--- src/rtl/phone_cmd_decoder.sv ---
// phone_cmd_decoder: decodes framed bluetooth commands from the phone.
// Frame: AA cmd len payload[len] chk, where chk = cmd ^ len ^ payload.
// Ports:
//   clk, rst_n          : 50 MHz clock, async active-low reset
//   received, rx_byte   : UART byte strobe and data
//   ack_taken           : transmitter consumed the ping acknowledge
//   heartCap            : heart-rate cap in bpm (clamped)
//   assistLevel         : assist level 0..7
//   lightCmd            : bit0 headlight override, bit1 hazard blink
//   cmd_valid/err_pulse : one-cycle accept / reject pulses
//   ack_req             : held ping acknowledge request
//   err_code            : last error (1 chk, 2 len, 3 cmd, 4 timeout)
module phone_cmd_decoder #(
   parameter int TIMEOUT_CYCLES = 500000,
   parameter int HR_MIN         = 60,
   parameter int HR_MAX         = 220
) (
   input  logic       clk,
   input  logic       rst_n,
   input  logic       received,
   input  logic [7:0] rx_byte,
   input  logic       ack_taken,
   output logic [7:0] heartCap,
   output logic [2:0] assistLevel,
   output logic [1:0] lightCmd,
   output logic       cmd_valid,
   output logic       ack_req,
   output logic       err_pulse,
   output logic [2:0] err_code
);

   localparam int TW = $clog2(TIMEOUT_CYCLES + 1);
   localparam logic [TW-1:0] TMO_LAST = TW'(TIMEOUT_CYCLES - 1);
   localparam logic [7:0] HR_LO = 8'(HR_MIN);
   localparam logic [7:0] HR_HI = 8'(HR_MAX);
   localparam logic [7:0] SYNC  = 8'hAA;

   localparam logic [2:0] E_CHK = 3'd1;
   localparam logic [2:0] E_LEN = 3'd2;
   localparam logic [2:0] E_CMD = 3'd3;
   localparam logic [2:0] E_TMO = 3'd4;

   typedef enum logic [2:0] {
      S_IDLE,
      S_CMD,
      S_LEN,
      S_PAYLOAD,
      S_CHK
   } state_t;

   state_t r_state;
   state_t w_next;

   logic [7:0]    r_cmd;
   logic [2:0]    r_len;
   logic [2:0]    r_idx;
   logic [7:0]    r_xor;
   logic [7:0]    r_pay [4];
   logic [TW-1:0] r_tmo;

   logic [7:0] r_heart;
   logic [2:0] r_assist;
   logic [1:0] r_light;
   logic       r_valid;
   logic       r_ack;
   logic       r_err;
   logic [2:0] r_err_code;

   logic       w_tmo;
   logic       w_last_pay;
   logic       w_err;
   logic [2:0] w_err_code;
   logic       w_set_hr;
   logic       w_set_as;
   logic       w_set_lt;
   logic       w_set_ack;
   logic       w_valid;
   logic [7:0] w_hr_clamped;
   logic [2:0] w_as_sat;

   // A byte arriving on the expiry cycle takes priority over the timeout.
   assign w_tmo = (r_state != S_IDLE) && !received && (r_tmo == TMO_LAST);
   assign w_last_pay = (r_idx == (r_len - 3'd1));

   // State register
   always_ff @(posedge clk or negedge rst_n) begin
      if (!rst_n) begin
         r_state <= S_IDLE;
      end else begin
         r_state <= w_next;
      end
   end

   // Next-state logic
   always_comb begin
      w_next = r_state;
      if (w_tmo) begin
         w_next = S_IDLE;
      end else if (received) begin
         unique case (r_state)
            S_IDLE: begin
               if (rx_byte == SYNC) w_next = S_CMD;
            end
            S_CMD: begin
               w_next = S_LEN;
            end
            S_LEN: begin
               if (rx_byte > 8'd4)       w_next = S_IDLE;
               else if (rx_byte == 8'd0) w_next = S_CHK;
               else                      w_next = S_PAYLOAD;
            end
            S_PAYLOAD: begin
               if (w_last_pay) w_next = S_CHK;
            end
            S_CHK: begin
               w_next = S_IDLE;
            end
            default: begin
               w_next = S_IDLE;
            end
         endcase
      end
   end

   // Output decode: accept/reject decisions for this cycle
   always_comb begin
      w_err      = 1'b0;
      w_err_code = 3'd0;
      w_set_hr   = 1'b0;
      w_set_as   = 1'b0;
      w_set_lt   = 1'b0;
      w_set_ack  = 1'b0;
      if (w_tmo) begin
         w_err      = 1'b1;
         w_err_code = E_TMO;
      end else if (received) begin
         if (r_state == S_LEN && rx_byte > 8'd4) begin
            w_err      = 1'b1;
            w_err_code = E_LEN;
         end else if (r_state == S_CHK) begin
            if (rx_byte != r_xor) begin
               w_err      = 1'b1;
               w_err_code = E_CHK;
            end else begin
               case (r_cmd)
                  8'h01: begin
                     if (r_len == 3'd1) w_set_hr = 1'b1;
                     else begin w_err = 1'b1; w_err_code = E_LEN; end
                  end
                  8'h02: begin
                     if (r_len == 3'd1) w_set_as = 1'b1;
                     else begin w_err = 1'b1; w_err_code = E_LEN; end
                  end
                  8'h03: begin
                     if (r_len == 3'd1) w_set_lt = 1'b1;
                     else begin w_err = 1'b1; w_err_code = E_LEN; end
                  end
                  8'h04: begin
                     if (r_len == 3'd0) w_set_ack = 1'b1;
                     else begin w_err = 1'b1; w_err_code = E_LEN; end
                  end
                  default: begin
                     w_err      = 1'b1;
                     w_err_code = E_CMD;
                  end
               endcase
            end
         end
      end
   end

   assign w_valid = w_set_hr | w_set_as | w_set_lt | w_set_ack;

   always_comb begin
      w_hr_clamped = r_pay[0];
      if (r_pay[0] < HR_LO)      w_hr_clamped = HR_LO;
      else if (r_pay[0] > HR_HI) w_hr_clamped = HR_HI;
   end

   assign w_as_sat = (r_pay[0] > 8'd7) ? 3'd7 : r_pay[0][2:0];

   // Frame capture, running checksum and inter-byte timer
   always_ff @(posedge clk or negedge rst_n) begin
      if (!rst_n) begin
         r_cmd <= 8'd0;
         r_len <= 3'd0;
         r_idx <= 3'd0;
         r_xor <= 8'd0;
         r_tmo <= '0;
         for (int i = 0; i < 4; i++) r_pay[i] <= 8'd0;
      end else begin
         if (w_next == S_IDLE || received) r_tmo <= '0;
         else                             r_tmo <= r_tmo + 1'b1;
         if (received) begin
            case (r_state)
               S_CMD: begin
                  r_cmd <= rx_byte;
                  r_xor <= rx_byte;
               end
               S_LEN: begin
                  r_len <= rx_byte[2:0];
                  r_idx <= 3'd0;
                  r_xor <= r_xor ^ rx_byte;
               end
               S_PAYLOAD: begin
                  r_pay[r_idx[1:0]] <= rx_byte;
                  r_idx <= r_idx + 3'd1;
                  r_xor <= r_xor ^ rx_byte;
               end
               default: begin
               end
            endcase
         end
      end
   end

   // Registered outputs
   always_ff @(posedge clk or negedge rst_n) begin
      if (!rst_n) begin
         r_heart    <= 8'd200;
         r_assist   <= 3'd0;
         r_light    <= 2'd0;
         r_valid    <= 1'b0;
         r_ack      <= 1'b0;
         r_err      <= 1'b0;
         r_err_code <= 3'd0;
      end else begin
         r_valid <= w_valid;
         r_err   <= w_err;
         if (w_err)    r_err_code <= w_err_code;
         if (w_set_hr) r_heart    <= w_hr_clamped;
         if (w_set_as) r_assist   <= w_as_sat;
         if (w_set_lt) r_light    <= r_pay[0][1:0];
         // A new ping wins over a simultaneous ack_taken.
         r_ack <= w_set_ack | (r_ack & ~ack_taken);
      end
   end

   assign heartCap    = r_heart;
   assign assistLevel = r_assist;
   assign lightCmd    = r_light;
   assign cmd_valid   = r_valid;
   assign ack_req     = r_ack;
   assign err_pulse   = r_err;
   assign err_code    = r_err_code;

endmodule

--- config.mk ---
export PLATFORM = ihp-sg13g2
export DESIGN_NAME = phone_cmd_decoder
export DESIGN_NICKNAME = d
export VERILOG_FILES = /design/src/rtl/phone_cmd_decoder.sv
export SDC_FILE = /design/constraint.sdc
export NUM_CORES = 1
export LEC_CHECK = 0
export ABC_AREA = 1
export ABC_CLOCK_PERIOD_IN_PS = 3300
export BUFFER_PORTS_ARGS = -buffer_cell sg13g2_buf_2
export CAP_MARGIN = 20
export CORE_ASPECT_RATIO = 0.75
export CORE_MARGIN = 30
export CORE_UTILIZATION = 50
export CTS_CLUSTER_SIZE = 7
export DETAILED_ROUTE_END_ITERATION = 12
export PLACE_DENSITY = 0.75
export SLEW_MARGIN = 10
export SYNTH_ARGS = -nofsm -noshare
export SYNTH_HDL_FRONTEND = slang
export SYNTH_SLANG_ARGS = --single-unit
--- constraint.sdc ---
create_clock -name clk -period 3.3 [get_ports clk]
set_input_delay 0.66 -clock clk [delete_from_list [all_inputs] [get_ports clk]]
set_output_delay 0.66 -clock clk [all_outputs]
set_load 0.02 [all_outputs]
==> results of run 1 <==
-- metal layers --
layer	share of wire, %	vias to the layer above
Metal1	-	1535
Metal2	54	1329
Metal3	45	54
Metal4	2.0	0
Metal5	0	-
-- worst register-to-register path, stage by stage, from the launching register on --
cell and delay, ns:
sg13g2_dfrbpq_1 0.21, sg13g2_nand2_2 0.08, sg13g2_nor3_2 0.13, sg13g2_nand2_1 0.08, sg13g2_inv_1 0.10, sg13g2_nand4_1 0.22
sg13g2_nand3_1 0.11, sg13g2_nand2_1 0.07, sg13g2_nor2_1 0.07, sg13g2_nor2_2 0.07, sg13g2_inv_2 0.05, sg13g2_buf_1 0.14
sg13g2_buf_1 0.19, sg13g2_nor3_1 0.06
-- kinds of logic after synthesis --
logic type / Yosys count / share of synthesized area [%]
and+or+nand+nor: 209 / 27.63
DFF: 71 / 55.12
AOI/OAI and AO/OA: 61 / 8.884
buffers and inverters: 58 / 5.262
xor gates and xnor gates: 11 / 2.530
muxes: 2 / 0.5750
-- power by group --
part,internal (mW),switching [mW]
Sequential,1.42,0.101
Combinational,0.158,0.226
Clock,0.373,0.233
Total,1.95,0.560
-- stage by stage --
step           hold WS [ns]  cells
2_1_floorplan        0.2590    412
3_3_place_gp         0.2715    458
3_5_place_dp         0.2790    458
4_1_cts              0.2877    484
5_1_grt              0.3026    484
6_report             0.2839    484
-- flip-flops by register name, summed over array words and instances (netlist names) --
name         flops
r_idx            3
ack_req          1
cmd_valid        1
heartCap         8
lightCmd         2
assistLevel      3
r_xor            8
r_pay            8
r_tmo           19
err_code         3
r_cmd            8
err_pulse        1
r_state          3
r_len            3
-- layout make-up --
type	count	area share, %
inverters	52	4.016
multi-input cells	283	35.03
flip-flops and latches	71	48.73
repair buffers	52	6.050
clock buffers	17	5.491
clock inverters	9	0.6863
-- how the worst max path moves through the flow --
stage | startpoint | to | slack [ns] | cells past startpoint
6_report | rx_byte[4] | r_tmo[7] | 1.38 | 16
5_1_grt | rx_byte[4] | r_tmo[1] | 1.23 | 16
4_1_cts | rx_byte[4] | r_tmo[3] | 1.41 | 16
3_5_place_dp | rx_byte[4] | r_tmo[3] | 1.07 | 16
3_3_place_gp | rx_byte[4] | r_tmo[2] | 1.14 | 16
2_1_floorplan | rx_byte[4] | r_tmo[10] | 1.51 | 14
-- cells in the final DEF, fill, tap and decap left out, types with 3 or more instances in the layout --
cell type / count
sg13g2_nor2_1: 72
sg13g2_nor2b_1: 4
sg13g2_buf_1: 22
sg13g2_o21ai_1: 29
sg13g2_nor3_1: 27
sg13g2_nand4_1: 4
sg13g2_nand3_1: 18
sg13g2_dfrbpq_1: 71
sg13g2_a21oi_1: 30
sg13g2_nand2b_1: 3
sg13g2_xnor2_1: 3
sg13g2_nand2_1: 60
sg13g2_buf_8: 16
sg13g2_nor3_2: 4
sg13g2_inv_1: 59
sg13g2_buf_2: 30
sg13g2_nor4_1: 5
sg13g2_xor2_1: 8
==> Flow_metrics.wiki, run 1 <==
{| class="wikitable"
! Metric !! Value
|-
| Per-cell routed wire length || 22.40 µm
|-
| Post-Syn Nets || 424
|-
| Die height || 157.3 µm
|-
| Clock insertion delay at the later pin of the skew report || 0.33 ns
|-
| CTS tree || done
|-
| Vias || 2918
|-
| Critical Path AT || 2.11 ns
|-
| Dpl hpwl || 8620 µm
|-
| Hold-fix buffers, CTS || 0
|-
| Depth of the worst register-to-register path || 13
|-
| Most instantiated cells after synthesis || sg13g2_nor2_1 (72), sg13g2_dfrbpq_1 (71), sg13g2_nand2_1 (60)
|-
| Worst clock skew on the final layout || 0.003211 ns
|-
| Initial antenna violation count || 0
|-
| Most heavily used metal layer in global routing || Metal2
|-
| Dominant cell type by area after synthesis || sg13g2_dfrbpq_1
|-
| Flops & latches, synth || 71
|-
| Largest cells by area after synthesis || sg13g2_dfrbpq_1 (55%), sg13g2_nor2_1 (8.3%), sg13g2_nand2_1 (6.9%)
|-
| Multi-input gate area in the final layout || 2500 µm²
|-
| Final non-filler cell area || 7138 µm²
|-
| # H-tree levels || 4
|-
| Total setup buffers inserted after CTS || 0
|-
| Horiz. Die Dim || 189.7 µm
|-
| Fill cell instance count of the final layout || 663
|-
| Total power consumption of the routed design || 2.511 mW
|-
| Count of yosys warnings during synthesis || 1
|-
| FF+latch area || 3478 µm²
|-
| Routability congestion estimate from global placement || 0.4916
|-
| Synth-to-layout area growth || 13.11%
|-
| Required arrival time at the worst endpoint || 3.50 ns
|-
| Worst-path cell with the longest stage delay || sg13g2_nor4_2
|-
| R2r setup slk || 1.60 ns
|-
| Initial core utilization || 51.72%
|-
| Buffering stage count on the worst path with inverters included || 5
|-
| Total wire length after detailed routing || 10840 µm
|-
| Total routed wire length on the Metal2 layer || 5801 µm
|-
| Total clock sinks || 71
|-
| Metal3 track utilization from global routing || 8.188%
|-
| Average size of a mapped cell || 15.32 µm²
|-
| Synthesized area || 6310 µm²
|-
| Crit-path cells || buf_2 > inv_1 > nand2_1 > nor4_2 > nand3_1 > nor2b_1 > nor2_1 > nand2_1 > nand3_1 > nand2_1 > nor2_1 > nor2_2 > inv_2 > buf_1 > buf_1 > nor3_1
|-
| First DRT Iteration DRCs || 164
|-
| Row count || 25
|-
| Global-route Metal2 utilization || 12.87%
|-
| Boundary pin count || 31
|-
| Cell area reported after detailed placement || 6697 µm²
|-
| Post-synth cell types || 27
|-
| Max Transition Viols Final || 0
|-
| Max-cap violation count || 0
|-
| Wire length on Metal4 || 212 µm
|-
| Endpoint of the worst-slack reg-to-reg timing path || r_tmo[7]
|-
| Proportion of layout cells with a drive suffix above 1 || 12.40%
|-
| Most used cell along the critical path || sg13g2_nand2_1
|-
| Total gr overflow || 0
|-
| Count of cells along the worst hold path || 2
|-
| Number of max-fanout violations in the final report || 1
|-
| Critical Path Source Type || input pin
|-
| Pleak || 349.8 nW
|-
| Final cell utilization of the core || 58.50%
|-
| Largest net degree at the start of global routing || 17
|-
| Library cell with the highest instance count after synthesis || sg13g2_nor2_1
|-
| Delay contributed by the slowest stage of the critical path || 0.16 ns
|-
| Slew of the pin with the lowest slew margin || 0.3124 ns
|-
| Total die area || 29840 µm²
|-
| Post-synth top area share || 55.12%
|-
| CP endpoint kind || flip-flop
|-
| Global-route wire length before repair || 17720 µm
|-
| GRT Overall Usage || 5.119%
|-
| Post-route clock period utilization || 58.13%
|-
| GRT Metal4 Usage || 0%
|-
| Kind of path behind the tightest hold check || flip-flop to flip-flop
|-
| Most frequently used flop master after synthesis || sg13g2_dfrbpq_1
|-
| Final Hold Fails || 0
|-
| NumNets Final || 489
|-
| Sequential cell area fraction in the yosys report || 55.12%
|-
| Place WS || 1.065 ns
|-
| Post-cts sizing count || 0
|-
| Placeable Area || 12200 µm²
|-
| Violated checks || fanout limit
|-
| Critical register-to-register path startpoint || r_tmo[0]
|-
| Clock transition time at the flip-flop clock pins of the worst setup and hold paths || 0.03 ns
|-
| Largest fanout on the critical path || 8
|-
| Final antenna diode count || 0
|-
| Minimum clock period after layout || 1.918 ns
|-
| Largest voltage drop on the vdd net || 4.204 mV
|-
| Startpoint of the tightest hold check path || r_tmo[17]
|-
| CP delay by family, top || simple AND/OR/NAND/NOR gates
|-
| Per-cell via count in the routed design || 6.029
|-
| Total DRC errors in the routed layout || 0
|-
| Final worst setup slack || 1.382 ns
|-
| Via count of the first global-routing pass || 3022
|-
| Crit path kind || input pin to flip-flop
|-
| Gate Count Post-Synth || 412
|-
| First-pass detailed-route iteration total || 4
|-
| Final sum of negative setup slack || 0 ns
|-
| Inserted Clock Buffers || 17
|-
| Well-tap cell count || 0
|-
| Final setup violation count || 0
|-
| Endpoint, Worst Hold || r_tmo[17]
|-
| Run status || complete, but fails checks
|-
| Post-detailed-route count of antenna-violating nets || 0
|-
| Maximum number of buffers from clock root to sink || 2
|-
| Routed length on Metal3 || 4826 µm
|-
| Power density over the cells || 351.8 nW/µm²
|-
| Port Buf Inserts || 30
|-
| Setup repair after global routing missed its margin || false
|-
| Tightest slew margin relative to the limit || 87.54%
|-
| Clk root buf || sg13g2_buf_4
|-
| Fmax || 0.5213 GHz
|}
Power figures use the tool's default switching activity.
==> run 2: changes to the inputs <==
--- a/config.mk
+++ b/config.mk
@@ -6,7 +6,7 @@
 export NUM_CORES = 1
 export LEC_CHECK = 0
 export ABC_AREA = 1
-export ABC_CLOCK_PERIOD_IN_PS = 3300
+export ABC_CLOCK_PERIOD_IN_PS = 1700
 export BUFFER_PORTS_ARGS = -buffer_cell sg13g2_buf_2
 export CAP_MARGIN = 20
 export CORE_ASPECT_RATIO = 0.75
@@ -14,7 +14,7 @@
 export CORE_UTILIZATION = 50
 export CTS_CLUSTER_SIZE = 7
 export DETAILED_ROUTE_END_ITERATION = 12
-export PLACE_DENSITY = 0.75
+export PLACE_DENSITY = 0.78
 export SLEW_MARGIN = 10
 export SYNTH_ARGS = -nofsm -noshare
 export SYNTH_HDL_FRONTEND = slang
==> constraint.sdc (replaced) <==
create_clock -name clk -period 1.7 [get_ports clk]
set_input_delay 0.34 -clock clk [delete_from_list [all_inputs] [get_ports clk]]
set_output_delay 0.34 -clock clk [all_outputs]
set_load 0.02 [all_outputs]
==> Flow_metrics.wiki, run 2 (same netlist as run 1, synthesis figures left out) <==
{| class="wikitable"
! Metric !! Value
|-
| Leading cell types in the layout, fill and taps excluded || sg13g2_nor2_1 (72), sg13g2_dfrbpq_1 (71), sg13g2_nand2_1 (60)
|-
| Delay contributed by the slowest stage of the critical path || 0.21 ns (+0.05 ns)
|-
| Total die area || 29840 µm² (unchanged)
|-
| Required arrival time at the worst endpoint || 1.91 ns (-1.59 ns)
|-
| Worst clock skew on the final layout || 0.003364 ns (+0.0001529 ns)
|-
| Place WS || -0.02419 ns (-1.089 ns)
|-
| Clock insertion delay at the later pin of the skew report || 0.34 ns (about the same)
|-
| Fmax || 0.6438 GHz
|-
| Final Instance Count excl. Fillers || 495 (+2.3%)
|-
| Hold-fix buffers, CTS || 0 (unchanged)
|-
| Port Buf Inserts || 30 (unchanged)
|-
| Largest voltage drop on the vdd net || 7.284 mV (+73%)
|-
| Final setup violation count || 0 (unchanged)
|-
| Vias || 2940 (+0.75%)
|-
| Total DRC errors in the routed layout || 0 (unchanged)
|-
| Max Transition Viols Final || 0 (unchanged)
|-
| Global-route wire length before repair || 18530 µm (+4.6%)
|-
| Number of max-fanout violations in the final report || 1 (unchanged)
|-
| Most common cell after layout, fill and taps aside || sg13g2_nor2_1
|-
| Dpl hpwl || 8920 µm (+3.5%)
|-
| Initial antenna violation count || 0 (unchanged)
|-
| Minimum clock period after layout || 1.553 ns
|-
| NumNets Final || 500 (+2.2%)
|-
| # H-tree levels || 4 (unchanged)
|-
| Die height || 157.3 µm (unchanged)
|-
| Final cell utilization of the core || 59.52% (+1.0 points)
|-
| Post-detailed-route count of antenna-violating nets || 0 (unchanged)
|-
| Largest net degree at the start of global routing || 17 (unchanged)
|-
| Max-cap violation count || 0 (unchanged)
|-
| Total wire length after detailed routing || 11520 µm (+6.2%)
|-
| Total clock sinks || 71 (unchanged)
|-
| Row count || 25 (unchanged)
|-
| Synth-to-layout area growth || 15.09%
|-
| Post-route clock period utilization || 91.38%
|-
| Total gr overflow || 0 (unchanged)
|-
| Final antenna diode count || 0 (unchanged)
|-
| CP endpoint kind || flip-flop
|-
| Pleak || 346.9 nW (-0.83%)
|-
| Horiz. Die Dim || 189.7 µm (unchanged)
|-
| Power density over the cells || 675.5 nW/µm² (+92%)
|-
| Final worst setup slack || 0.1466 ns (-1.235 ns)
|-
| Boundary pin count || 31 (unchanged)
|-
| Proportion of layout cells with a drive suffix above 1 || 14.14% (+1.7 points)
|-
| Slew of the pin with the lowest slew margin || 0.3318 ns (+0.01944 ns)
|-
| Critical Path AT || 1.76 ns (-0.35 ns)
|-
| Crit path kind || flip-flop to flip-flop
|-
| Most used cell along the critical path || sg13g2_nor3_2
|-
| Run status || complete, but fails checks
|-
| Worst-path cell with the longest stage delay || sg13g2_dfrbpq_1
|-
| Per-cell via count in the routed design || 5.939 (-1.5%)
|-
| Violated checks || fanout limit
|-
| Inserted Clock Buffers || 17 (unchanged)
|-
| Critical Path Source Type || flip-flop
|-
| Crit-path cells || nand2_2 > nor3_2 > nand4_1 > nor3_2 > nand4_1 > buf_2 > nor3_2 > nand2_2 > inv_2 > nor2_1 > nor3_2
|-
| Final hold slack || 0.1507 ns (-0.1333 ns)
|-
| Clk root buf || sg13g2_buf_4
|-
| Tightest slew margin relative to the limit || 86.77% (-0.78 points)
|-
| Largest fanout on the critical path || 5 (-3)
|-
| CTS tree || done
|-
| Well-tap cell count || 0 (unchanged)
|-
| First DRT Iteration DRCs || 153 (-6.7%)
|-
| Register name with the most flops || r_tmo
|-
| Routability congestion estimate from global placement || 0.5022 (+2.2%)
|-
| Maximum number of buffers from clock root to sink || 2 (unchanged)
|-
| Flip-flop count of the largest register after layout || 19 (unchanged)
|-
| Clock transition time at the flip-flop clock pins of the worst setup and hold paths || 0.03 ns (about the same)
|-
| Placeable Area || 12200 µm² (unchanged)
|-
| GRT Overall Usage || 5.405% (+0.29 points)
|-
| First-pass detailed-route iteration total || 4 (unchanged)
|-
| Via count of the first global-routing pass || 2998 (-0.79%)
|-
| Initial core utilization || 51.72% (unchanged)
|-
| Final Hold Fails || 0 (unchanged)
|-
| Total power consumption of the routed design || 4.906 mW (+95%)
|-
| Number of placed instances, taps included || 468 (+2.2%)
|-
| Kind of path behind the tightest hold check || input pin to flip-flop
|-
| Per-cell routed wire length || 23.26 µm (+3.9%)
|}
-- run 2: cell count changes in the layout (fill, tap and decap cells not counted), sizes merged --
cell,change
buf,+11
-- run 2: layout make-up --
type,count,area (µm²)
multi-input combinational,283,2504
timing repair buffer,63,551.6
inverter,52,288.5
sequential,71,3478
clock inverter,9,48.99
clock buffer,17,391.9
fill,647,4939
-- run 2: path summary, 6_finish.rpt --
path	from	to	slack [ns]	cells past startpoint
worst max-delay path	r_tmo[0]	r_tmo[15]	0.15	11
worst min-delay path	ack_taken	ack_req	0.15	2
worst max register to register	r_tmo[0]	r_tmo[15]	0.15	11
worst min register to register	r_tmo[0]	r_tmo[0]	0.29	1
max in group asynchronous	rst_n	heartCap[3]	0.94	3
min in group asynchronous	rst_n	r_tmo[4]	0.22	1
-- run 2: per-layer routing --
layer | vias to the layer above | track usage (%) | routed length [µm]
Metal1 | 1552 | - | -
Metal2 | 1306 | 13.69 | 6109
Metal3 | 82 | 8.567 | 5015
Metal4 | 0 | 0 | 391
Metal5 | - | 0 | 0
-- run 2: power by group --
group          switching [mW]  internal [mW]
logic                   0.446          0.315
registers               0.192           2.76
clock network           0.472          0.725
-- run 2: per-stage QoR --
stage | area (µm²) | TNS (ns)
6_report | 7263 | 0
3_3_place_gp | 6804 | 0
2_1_floorplan | 6310 | 0
4_1_cts | 7245 | 0
5_1_grt | 7263 | -0.02327
3_5_place_dp | 6804 | -0.06250
-- run 2: what timing repair did --
item	4_1_cts	5_1_grt
setup buffers	0	1
resized for setup	0	4
setup endpoints to repair	0	14
-- run 2: critical path, delay by kind of cell (launching register included) --
family        cells  cell delay, ns
simple gates      9            1.04
flops             1            0.21
buf+inv           2            0.17
